**src/rtl/vga_pkg.sv**
```systemverilog
// VGA 640x480@60 timing constants and the line scheduler state encoding,
// shared by the sync generator and the scheduler.
package vga_pkg;

    localparam int HRES  = 640;
    localparam int HF    = 16;
    localparam int HS    = 96;
    localparam int HB    = 48;
    localparam int HFULL = HRES + HF + HS + HB;

    localparam int VRES  = 480;
    localparam int VF    = 10;
    localparam int VS    = 2;
    localparam int VB    = 33;
    localparam int VFULL = VRES + VF + VS + VB;

    localparam int POS_W = 10;
    localparam int OVR_W = 8;

    typedef enum logic [1:0] {
        S_IDLE  = 2'd0,
        S_TRACE = 2'd1,
        S_FRAME = 2'd2
    } sched_state_e;

    // Line that follows v, wrapping from the last line of the frame to 0.
    function automatic logic [POS_W-1:0] next_line(input logic [POS_W-1:0] v, input int vfull);
        return (v == POS_W'(vfull - 1)) ? '0 : v + POS_W'(1);
    endfunction

endpackage

```
**src/rtl/beam_events.sv**
```systemverilog
// Combinational decode of scheduler events from the raw beam position.
module beam_events #(
    parameter int HRES  = vga_pkg::HRES,
    parameter int HFULL = vga_pkg::HFULL,
    parameter int VRES  = vga_pkg::VRES,
    parameter int VFULL = vga_pkg::VFULL
) (
    input  logic [9:0] h_i,
    input  logic [9:0] v_i,
    output logic       hb_start_o,
    output logic       deadline_o,
    output logic       vb_start_o,
    output logic [9:0] tgt_o,
    output logic       tgt_vis_o
);
    import vga_pkg::*;

    always_comb begin
        hb_start_o = (h_i == 10'(HRES - 1));
        deadline_o = (h_i == 10'(HFULL - 1));
        vb_start_o = (v_i == 10'(VRES)) && (h_i == 10'd0);
        tgt_o      = next_line(v_i, VFULL);
        tgt_vis_o  = (tgt_o < 10'(VRES));
    end

endmodule

```
**src/rtl/line_scheduler.sv**
```systemverilog
// Launches per-line traces and per-frame work against the VGA beam and
// enforces the beam deadlines, counting every overrun.
//
// state   | meaning
// --------+------------------------------------------------------------
// S_IDLE  | nothing outstanding, waiting for hblank or vblank start
// S_TRACE | tracer working on trace_line, must finish by end of line
// S_FRAME | frame work running, must finish before the line-0 launch
module line_scheduler #(
    parameter int HRES  = vga_pkg::HRES,
    parameter int HFULL = vga_pkg::HFULL,
    parameter int VRES  = vga_pkg::VRES,
    parameter int VFULL = vga_pkg::VFULL
) (
    input  logic       clk,
    input  logic       reset,
    input  logic [9:0] h,
    input  logic [9:0] v,
    output logic       trace_start,
    output logic [9:0] trace_line,
    input  logic       trace_done,
    output logic       trace_abort,
    output logic       line_swap,
    output logic       frame_start,
    input  logic       frame_done,
    input  logic       cfg_pending,
    output logic       cfg_apply,
    output logic [7:0] overrun_count,
    output logic       busy
);
    import vga_pkg::*;

    logic       hb_start, deadline, vb_start, tgt_vis, launch;
    logic [9:0] tgt;

    beam_events #(
        .HRES (HRES),
        .HFULL(HFULL),
        .VRES (VRES),
        .VFULL(VFULL)
    ) u_beam_events (
        .h_i       (h),
        .v_i       (v),
        .hb_start_o(hb_start),
        .deadline_o(deadline),
        .vb_start_o(vb_start),
        .tgt_o     (tgt),
        .tgt_vis_o (tgt_vis)
    );

    sched_state_e state_q, state_d;
    logic         trace_start_q, trace_start_d;
    logic         trace_abort_q, trace_abort_d;
    logic         line_swap_q, line_swap_d;
    logic         frame_start_q, frame_start_d;
    logic         cfg_apply_q, cfg_apply_d;
    logic [9:0]   trace_line_q, trace_line_d;
    logic [7:0]   overrun_q, overrun_d;
    logic         overrun_inc;

    assign launch = hb_start && tgt_vis;

    always_comb begin
        state_d       = state_q;
        trace_start_d = 1'b0;
        trace_abort_d = 1'b0;
        frame_start_d = 1'b0;
        cfg_apply_d   = 1'b0;
        trace_line_d  = trace_line_q;
        overrun_inc   = 1'b0;
        // Display never stalls: buffers swap whether or not the trace made it.
        line_swap_d   = deadline && tgt_vis;

        unique case (state_q)
            S_IDLE: begin
                if (launch) begin
                    trace_start_d = 1'b1;
                    trace_line_d  = tgt;
                    state_d       = S_TRACE;
                end else if (vb_start) begin
                    frame_start_d = 1'b1;
                    cfg_apply_d   = cfg_pending;
                    state_d       = S_FRAME;
                end
            end
            S_TRACE: begin
                if (trace_done) begin
                    state_d = S_IDLE;
                end else if (deadline) begin
                    trace_abort_d = 1'b1;
                    overrun_inc   = 1'b1;
                    state_d       = S_IDLE;
                end
            end
            S_FRAME: begin
                // The line-0 launch is the frame deadline; a late frame is
                // aborted but the trace still goes out in the same cycle.
                if (launch) begin
                    trace_start_d = 1'b1;
                    trace_line_d  = tgt;
                    state_d       = S_TRACE;
                    if (!frame_done) begin
                        trace_abort_d = 1'b1;
                        overrun_inc   = 1'b1;
                    end
                end else if (frame_done) begin
                    state_d = S_IDLE;
                end
            end
            default: state_d = S_IDLE;
        endcase

        overrun_d = (overrun_inc && (overrun_q != 8'hFF)) ? overrun_q + 8'd1 : overrun_q;
    end

    always_ff @(posedge clk) begin
        if (reset) begin
            state_q       <= S_IDLE;
            trace_start_q <= 1'b0;
            trace_abort_q <= 1'b0;
            line_swap_q   <= 1'b0;
            frame_start_q <= 1'b0;
            cfg_apply_q   <= 1'b0;
            trace_line_q  <= '0;
            overrun_q     <= '0;
        end else begin
            state_q       <= state_d;
            trace_start_q <= trace_start_d;
            trace_abort_q <= trace_abort_d;
            line_swap_q   <= line_swap_d;
            frame_start_q <= frame_start_d;
            cfg_apply_q   <= cfg_apply_d;
            trace_line_q  <= trace_line_d;
            overrun_q     <= overrun_d;
        end
    end

    assign trace_start   = trace_start_q;
    assign trace_abort   = trace_abort_q;
    assign line_swap     = line_swap_q;
    assign frame_start   = frame_start_q;
    assign cfg_apply     = cfg_apply_q;
    assign trace_line    = trace_line_q;
    assign overrun_count = overrun_q;
    assign busy          = (state_q != S_IDLE);

endmodule

```
**config.mk**
```make
export PLATFORM = ihp-sg13g2
export DESIGN_NAME = line_scheduler
export DESIGN_NICKNAME = d
export VERILOG_FILES = /design/src/rtl/vga_pkg.sv /design/src/rtl/beam_events.sv /design/src/rtl/line_scheduler.sv
export SDC_FILE = /design/constraint.sdc
export NUM_CORES = 1
export LEC_CHECK = 0
export BUFFER_PORTS_ARGS = -buffer_cell sg13g2_buf_2
export CORE_MARGIN = 35
export CORE_UTILIZATION = 40
export DETAILED_ROUTE_END_ITERATION = 16
export SYNTH_ARGS = -nofsm -noshare
export SYNTH_HDL_FRONTEND = slang
export SYNTH_SLANG_ARGS = --single-unit
```
**constraint.sdc**
```tcl
create_clock -name clk -period 2.05 [get_ports clk]
set_clock_uncertainty 0.2 [all_clocks]
set_input_delay 0 -clock clk [delete_from_list [all_inputs] [get_ports clk]]
set_output_delay 0 -clock clk [all_outputs]
set_load 0.1 [all_outputs]
```
== After elaboration in Yosys (flattened, before gate mapping) ==
Cells that the tools add are included.
Operators by class
  reductions and logical operators: 13
  multiplexer cells: 15
  equality and inequality tests: 10
  $add $sub $neg: 2
  bitwise operators: 3
  $lt $le $gt $ge: 1
Operators by type and width (count)
  $eq A10 B10 Y1 const B: 3
  $mux W2: 6
  $add A10 B1 Y10 const B: 1
  $eq A10 B9 Y1 const B: 1
  $logic_not A10 Y1: 1
  $lt A10 B9 Y1 const B: 1
  $mux W10: 1
  $add A8 B1 Y8 const B: 1
  $ne A8 B8 Y1 const B: 1
  $mux W1: 6
  $ne A3 B3 Y1 const B: 2
  $pmux W2 S3: 1
  $logic_and A1 B1 Y1: 4
  $reduce_or A2 Y1: 2
  $reduce_or A4 Y1: 1
  $ne A3 B2 Y1 const B: 1
  $not A1 Y1: 3
  $reduce_and A3 Y1: 1
  $reduce_or A3 Y1: 1
  $eq A2 B1 Y1 const B: 1
  $eq A2 B2 Y1 const B: 1
  $logic_not A2 Y1: 1
  $pmux W1 S2: 1
  $reduce_and A2 Y1: 1
  $reduce_bool A2 Y1: 1
Word-level totals
  register bits after elaboration: 25
  output and inout bits: 24
  logic and storage cells: 52

== Depth between registers and ports, before layout ==
Gate-level depths: netlist of the first run.
  depth in word-level cells: 7
  mapped depth: 8

== Cells and area by module ==
Synthesis of the first run repeated with hierarchy kept, for this count alone.
Second synthesis, totals
  cell total of the unflattened synthesis: 180
  area, all modules: 2723.4 µm²
Modules (own cells, without submodules)
  line_scheduler: cells an instance 128, instances 1, area each 2182.7 µm²
  beam_events: cells an instance 52, instances 1, area each 540.7 µm²

== Worst setup path after synthesis of the first run ==
Ideal clock, no wire load.
  path type: register -> register
  start point: register overrun_q[1], in the netlist overrun_count[1]
  end point: register overrun_q[2], in the netlist overrun_count[2]
  path slack: 0.480 ns
  data arrival time: 1.248 ns
  stages on the path, launching flop included: 6
  clock period less this slack: 1.570 ns
  required time: 1.728 ns
  setup time: 0.122 ns
  cell sequence: dfrbpq_1 and4_1 and2_1 nand2b_1 nand4_1 mux2_1
On the way
  longest elaborated chain between the ends: 2
  elaborated cells on any way between the ends: 3
  those cells by class: add/sub: 1; eq/ne: 1; reduce/logical: 1
Ends and longest elaborated chain
  start, declared: RTL line line_scheduler.sv:58  | logic [7:0] overrun_q, overrun_d;
  start signal, assigned: RTL line line_scheduler.sv:134  | overrun_q <= overrun_d;
  parallel branches: the longest is 2 deep, another holds $add A8 B1 Y8
Parallel ways; which one is timed is not known.
A chain may end at the register's enable or synchronous reset.

== Final worst setup path of the first run ==
  start point: input v[0]
  end point: register state_q[1]
On the way
  longest elaborated chain between the ends: 6
  elaborated cells on any way between the ends: 13
  those cells by class: add/sub: 1; order compare: 1; eq/ne: 4; mux: 4; reduce/logical: 3
Ends and longest elaborated chain
  start, declared: RTL line line_scheduler.sv:18  | input logic [9:0] v,
  $add A10 B1 Y10 or $eq A10 B10 Y1 (tied branches): RTL line vga_pkg.sv:28  | return (v == POS_W'(vfull - 1)) ? '0 : v + POS_W'(1);
  $mux W10: RTL line vga_pkg.sv:28
  $lt A10 B9 Y1: RTL line beam_events.sv:23  | tgt_vis_o = (tgt_o < 10'(VRES));
  $logic_and A1 B1 Y1: RTL line line_scheduler.sv:61  | assign launch = hb_start && tgt_vis;
  $ne A3 B2 Y1 (no source line), or another cell as far along
  $reduce_and A3 Y1 (no source line) or $pmux W2 S3 (tied branches)
  end signal, assigned: RTL line line_scheduler.sv:127  | state_q <= state_d;
  end, declared: RTL line line_scheduler.sv:51  | sched_state_e state_q, state_d;
Several ways; a longest one is shown, not always the timed one.

==> results of run 1 <==
-- through the flow --
stage	instances	instance area, sq um	util, %
after global placement	239	3250	52.7
after global routing	273	3760	61.0
final	273	3760	61.0
after detailed placement	239	3250	52.7
after floorplan	190	2840	-
after CTS	273	3760	61.0
-- state kept, by name, summed over array words and instances (netlist names) --
| name | count |
|---|---|
| trace_line | 10 |
| overrun_count | 8 |
| state_q | 2 |
| cfg_apply | 1 |
| frame_start | 1 |
| line_swap | 1 |
| trace_abort | 1 |
| trace_start | 1 |
-- logic make-up (layout without fill, tap and decap cells) --
family	after synthesis	after routing	share of synthesized area [%]
AO/OA/AOI/OAI	17	17	7.54
buffers and inverters	14	97	4.69
XOR/XNOR	7	7	3.80
AND/OR/NAND/NOR	100	100	36.5
multiplexers	2	2	1.36
flip-flops	25	25	45.9
other	1	25	0.272
-- how the worst min path moves through the flow --
stage / to / slack, ns / cells after the start
2_1_floorplan: cfg_apply$_SDFF_PP0_ / -0.11 / 1
3_3_place_gp: overrun_count[0]$_SDFFE_PP0P_ / -0.05 / 2
3_5_place_dp: overrun_count[0]$_SDFFE_PP0P_ / -0.05 / 2
4_1_cts: trace_start$_SDFF_PP0_ / 0.02 / 6
5_1_grt: trace_start$_SDFF_PP0_ / 0.07 / 6
6_report: trace_start$_SDFF_PP0_ / 0.02 / 6
-- synth_stat cells (2+ instances only) --
master / number
nand4_1: 11
nand2b_1: 4
nor4_1: 4
buf_2: 2
a21oi_1: 5
xnor2_1: 3
a221oi_1: 3
o21ai_1: 2
and2_1: 10
and3_1: 2
and4_1: 8
a21o_1: 4
nor3_1: 14
inv_1: 7
or2_1: 2
nand3_1: 10
buf_8: 2
nor2_1: 14
buf_1: 3
nand2_1: 7
mux2_1: 2
xor2_1: 4
dfrbpq_1: 25
nor2b_1: 10
a21oi_2: 2
nand3b_1: 2
-- layer usage --
| metal | part of all wire [%] | vias to the layer above |
|---|---|---|
| Metal1 | - | 803 |
| Metal2 | 58 | 629 |
| Metal3 | 40 | 21 |
| Metal4 | 1.8 | 0 |
| Metal5 | 0 | - |
-- critical path: stages --
cell	delay, ns
dlygate4sd3_1	0.35
buf_2	0.11
and4_1	0.27
a21o_1	0.15
nand4_1	0.18
nand3_1	0.09
nor2_1	0.05
a221oi_1	0.12
dlygate4sd3_1	0.39
-- power by group --
part / internal, W / switching (W)
sequential: 0.000657 / 0.0000000466
clock: 0.0000946 / 0.000108
combinational: 0.0000432 / 0.0000365
-- final cells by class --
cell class              instances  area, sq um
flip-flops and latches         25         1220
clock buffers                   5         72.6
inverters                       7         38.1
fillers                       341         2400
repair buffers                 82          918
multi-input cells             126         1310
clock inverters                 3         16.3
tie cells                      25          181
==> out/results.ini, run 1 <==
[sta]
fin_crit_sh_pct = 89.4
tightest_slew_ns = 0.319
whs_ns = 0.0199
setup_viol_count_final = 0
setup_tns_ns = 0
rsz0062_at_grt = no
drv_slew = 0
slew-limit-headroom_pct = 87.3
setup_ws_ns = 0.218
fanout_violations = 0
timing.fmax_mhz = 546
post-route-min-period_ns = 1.83
finalHoldViolCount = 0

[floorplan]
die_w_um = 152
pin_count = 49
start_util_pct = 43.3
fp.dieH_um = 152
dieArea_sq_um = 23000
nWellTaps = 0
num_rows = 20
core_area_sq_um = 6170

[routing]
via_per_inst = 5.32
drt_iter0_drc = 105
drc = 0
drt_wl_total_um = 6460
ant_nets = 0
wl_per_cell_um = 23.6
route.metal4.wl_um = 116
wl_metal2_um = 3740
drtPass1Iterations = 4
wl_metal3_um = 2600
vias = 1453

[global_routing]
metal4_usage_pct = 0
grt_use_metal3_pct = 5.88
grt_overflow = 0
grt_antenna_before_repair = 0
grt_pass1_wl_um = 9860
first_global_vias = 1526
grtUsageTotal_pct = 3.78
grt-busiest-layer = Metal2
grt_max_degree = 9
metal2_usage_pct = 9.64

[critical_path]
critPathRequiredTime_ns = 1.93
worstPathArrival_ns = 1.71
crit_path_start = v[0]
r2r-end = overrun_count[6]$_SDFFE_PP0P_
r2r_cells = 7
cp-start-kind = input pin
endpoint = state_q[1]$_SDFFE_PP0P_
endpoint_kind = flop
r2r_start = state_q[0]$_SDFFE_PP0P_
regToRegSetupSlack_ns = 0.53
path_class = in2reg
cp_max_fo = 7

[cts]
cts_tree = done
cts_setup_buffers = 0
cts_hold_buf = 26
path_clk_slew_ns = 0.05
ctsLongestPathBuffers = 2
cts_resized = 0
cts_sinks = 25
clock_latency_ns = 0.20
numCtsBuffers = 5
htreeDepth = 2
cts_root_buffer = buf_4

[power_and_ir_drop]
power_density_nw_per_um2 = 250
power_leakage_nw = 170
ir_worst_vdd_mv = 2.30
total_power_w = 0.000940

[logic_synthesis]
synth_ff_type = dfrbpq_1
synth-seq-cells = 25
postSynthCellCount = 166
synth_top_cell_by_area = dfrbpq_1
ys_warn_count = 1
synthTopCellsByArea = dfrbpq_1, nor3_1, nand4_1, and4_1, nor2_1
synth.distinct_cells = 30
yosysSeqAreaShare_pct = 45.9
avgSynthCellArea_sq_um = 16.1
syn_area_sq_um = 2670
synth_top_area_share_pct = 45.9

[placed_design]
hpwlAfterDp_um = 5090
gp_congestion = 0.518
dp_slack_ns = 0.437
numPortBuffers = 48

[job]
drv_cap = 0

[finish]
fin_nets = 297
area_growth_pct = 41.0
layout_commonest_cell = buf_2
diodes = 0
drive_gt1_share_pct = 21.2
mostFrequentLayoutCells = buf_2, dlygate4sd3_1, dfrbpq_1, tiehi

[run_status]
status = complete, no violations

[hold_path]
hp-class = in2reg
hold_start = h[7]

No activity file was read; power rests on OpenSTA's default activity.
==> run 2, diff against run 1 <==
ABC_AREA = 1   (was unset)
==> run 2 against run 1 <==
Net effect: wire length is 2.3% higher; critical path depth is 2 higher; synthesized area is 1.5% lower; highest routed layer unchanged.
==> out/results.ini, run 2 <==
[routing]
route.metal4.wl_um = 98
drt_iter0_drc = 102
wl_metal3_um = 2900
wl_metal2_um = 3610
via_per_inst = 4.95
ant_nets = 0
drt_wl_total_um = 6610
wl_per_cell_um = 21.7
drc = 0
drtPass1Iterations = 4
vias = 1504

[sta]
setup_tns_ns = 0
rsz0062_at_grt = no
post-route-min-period_ns = 1.97
finalHoldViolCount = 0
drv_slew = 0
whs_ns = 0.0132
tightest_slew_ns = 0.256
timing.fmax_mhz = 507
slew-limit-headroom_pct = 89.8
setup_viol_count_final = 0
fanout_violations = 0
fin_crit_sh_pct = 96.1

[logic_synthesis]
avgSynthCellArea_sq_um = 14.0
synthTopCellsByCount = dfrbpq_1, inv_1, nand2_1
syn_area_sq_um = 2630
synth_most_common_cell = dfrbpq_1
ys_warn_count = 1
yosysSeqAreaShare_pct = 46.6
synth.distinct_cells = 27
synth_ff_type = dfrbpq_1
synthTopCellsByArea = dfrbpq_1, nand2_1, a21oi_1, nor2_1, inv_1
postSynthCellCount = 188
synth_top_cell_by_area = dfrbpq_1
synth_top_area_share_pct = 46.6
synth-seq-cells = 25

[power_and_ir_drop]
p_int_w = 0.000804
ir_worst_vdd_mv = 2.53
total_power_w = 0.000964
sequentialPowerShare_pct = 68.5
power_density_nw_per_um2 = 250
switching_power_w = 0.000160
p_clk_share_pct = 21.5
p_sw_share_pct = 16.6
comb_power_share_pct = 10.0
power_leakage_nw = 162

[job]
drv_cap = 0

[cts]
cts_sinks = 25
cts_resized = 0
path_clk_slew_ns = 0.05
numCtsBuffers = 5
cts_root_buffer = buf_4
ctsLongestPathBuffers = 2
cts_tree = done
clock_latency_ns = 0.20
htreeDepth = 2

[hold_path]
hp-class = in2reg
hold_start = h[4]
min_path_cells = 6

[global_routing]
first_global_vias = 1470
grt_max_degree = 9
grt_antenna_before_repair = 0
grt_overflow = 0
grtUsageTotal_pct = 3.90
grt_pass1_wl_um = 9590

[placed_design]
gp_congestion = 0.516
numPortBuffers = 48
hpwlAfterDp_um = 5080
dpl-instance-area_sq_um = 3230

[finish]
mostFrequentLayoutCells = buf_2, dlygate4sd3_1, inv_1, dfrbpq_1, tiehi
largest_reg_flops = 10
fin_nets = 328
diodes = 0
layout_commonest_cell = buf_2
drive_gt1_share_pct = 21.7
area_growth_pct = 46.3
fin_area_sq_um = 3850

[critical_path]
critPathRequiredTime_ns = 1.93
endpoint_kind = flop
r2r_start = state_q[0]$_SDFFE_PP0P_
worstPathArrival_ns = 1.85
path_class = in2reg
regToRegSetupSlack_ns = 0.29
cp-start-kind = input pin
crit_path_start = v[2]
cp_max_fo = 4
r2r_cells = 9

[floorplan]
num_rows = 20
pin_count = 49
core_area_sq_um = 6100
start_util_pct = 43.2
dieArea_sq_um = 22800
nWellTaps = 0
die_w_um = 151
fp.dieH_um = 151

[run_status]
status = complete, no violations

==> run 2: cell types whose count changed in the layout (fill, tap and decap cells not counted), sizes merged, moves of 6 or more <==
cell | previous run | this run
nand2 | 7 | 29
inv | 10 | 29
a21oi | 7 | 19
nor2 | 14 | 25
nor2b | 10 | 2
o21ai | 2 | 10
and2 | 10 | 3
and4 | 8 | 1
nand4 | 11 | 4
nor3 | 15 | 9
==> run 2: critical path: stages <==
cell	delay, ns
dlygate4sd3_1	0.36
buf_2	0.10
nand2_2	0.07
nor3_2	0.13
buf_2	0.12
nand2_2	0.08
o21ai_1	0.10
dlygate4sd3_1	0.39
nand2_1	0.04
dlygate4sd3_1	0.38
o21ai_1	0.08
==> run 2: cells by family (layout without fill, tap and decap cells) <==
logic type / Yosys count / count (layout) / synth area share, %
DFF: 25 / 25 / 46.6
xor gates and xnor gates: 5 / 5 / 2.76
buffers and inverters: 29 / 121 / 7.24
and+or+nand+nor: 98 / 98 / 32.8
other: 1 / 25 / 0.276
AOI/OAI and AO/OA: 30 / 30 / 10.4
==> run 2: worst paths after layout <==
| kind | to |
|---|---|
| worst max register to register | overrun_count[3]$_SDFFE_PP0P_ |
| worst min-delay path | state_q[1]$_SDFFE_PP0P_ |
| worst min register to register | trace_line[9]$_SDFFE_PP0P_ |
| worst max-delay path | trace_line[8]$_SDFFE_PP0P_ |
==> run 2: routing by layer <==
layer | global-route usage, % | up-vias | part of all wire, %
Metal5 | 0 | - | 0
Metal4 | 0 | 0 | 1.5
Metal3 | 6.15 | 18 | 44
Metal2 | 9.84 | 644 | 55
Metal1 | - | 842 | -
==> run 2: power by group through the flow <==
stage	registers (W)	logic (W)	clock network, W
2_1_floorplan	0.000670	0.0000376	0
3_3_place_gp	0.000670	0.0000658	0
3_5_place_dp	0.000670	0.0000659	0
4_1_cts	0.000659	0.0000938	0.000215
5_1_grt	0.000658	0.000104	0.000233
6_report	0.000660	0.0000962	0.000208
==> run 2: metrics by stage <==
| stage | util, % | setup slack (ns) | instances |
|---|---|---|---|
| 2_1_floorplan | - | 0.262 | 212 |
| 3_3_place_gp | 53.0 | 0.471 | 262 |
| 3_5_place_dp | 53.0 | 0.432 | 262 |
| 4_1_cts | 62.8 | 0.147 | 301 |
| 5_1_grt | 63.2 | 0.0107 | 304 |
| 6_report | 63.2 | 0.0792 | 304 |
==> run 2: layout make-up <==
type	count	area, sq um
tie cells	25	181
inverters	26	145
flip-flops and latches	25	1220
repair buffers	87	1000
clock buffers	5	72.6
clock inverters	3	16.3
fillers	332	2250
multi-input cells	133	1210
==> run 2: repair_timing <==
action / 4_1_cts / 5_1_grt
endpoints found under the hold margin: 24 / 0
setup buffers: 0 / 3
endpoints found under the setup margin: 0 / 1
hold buffers: 31 / 0
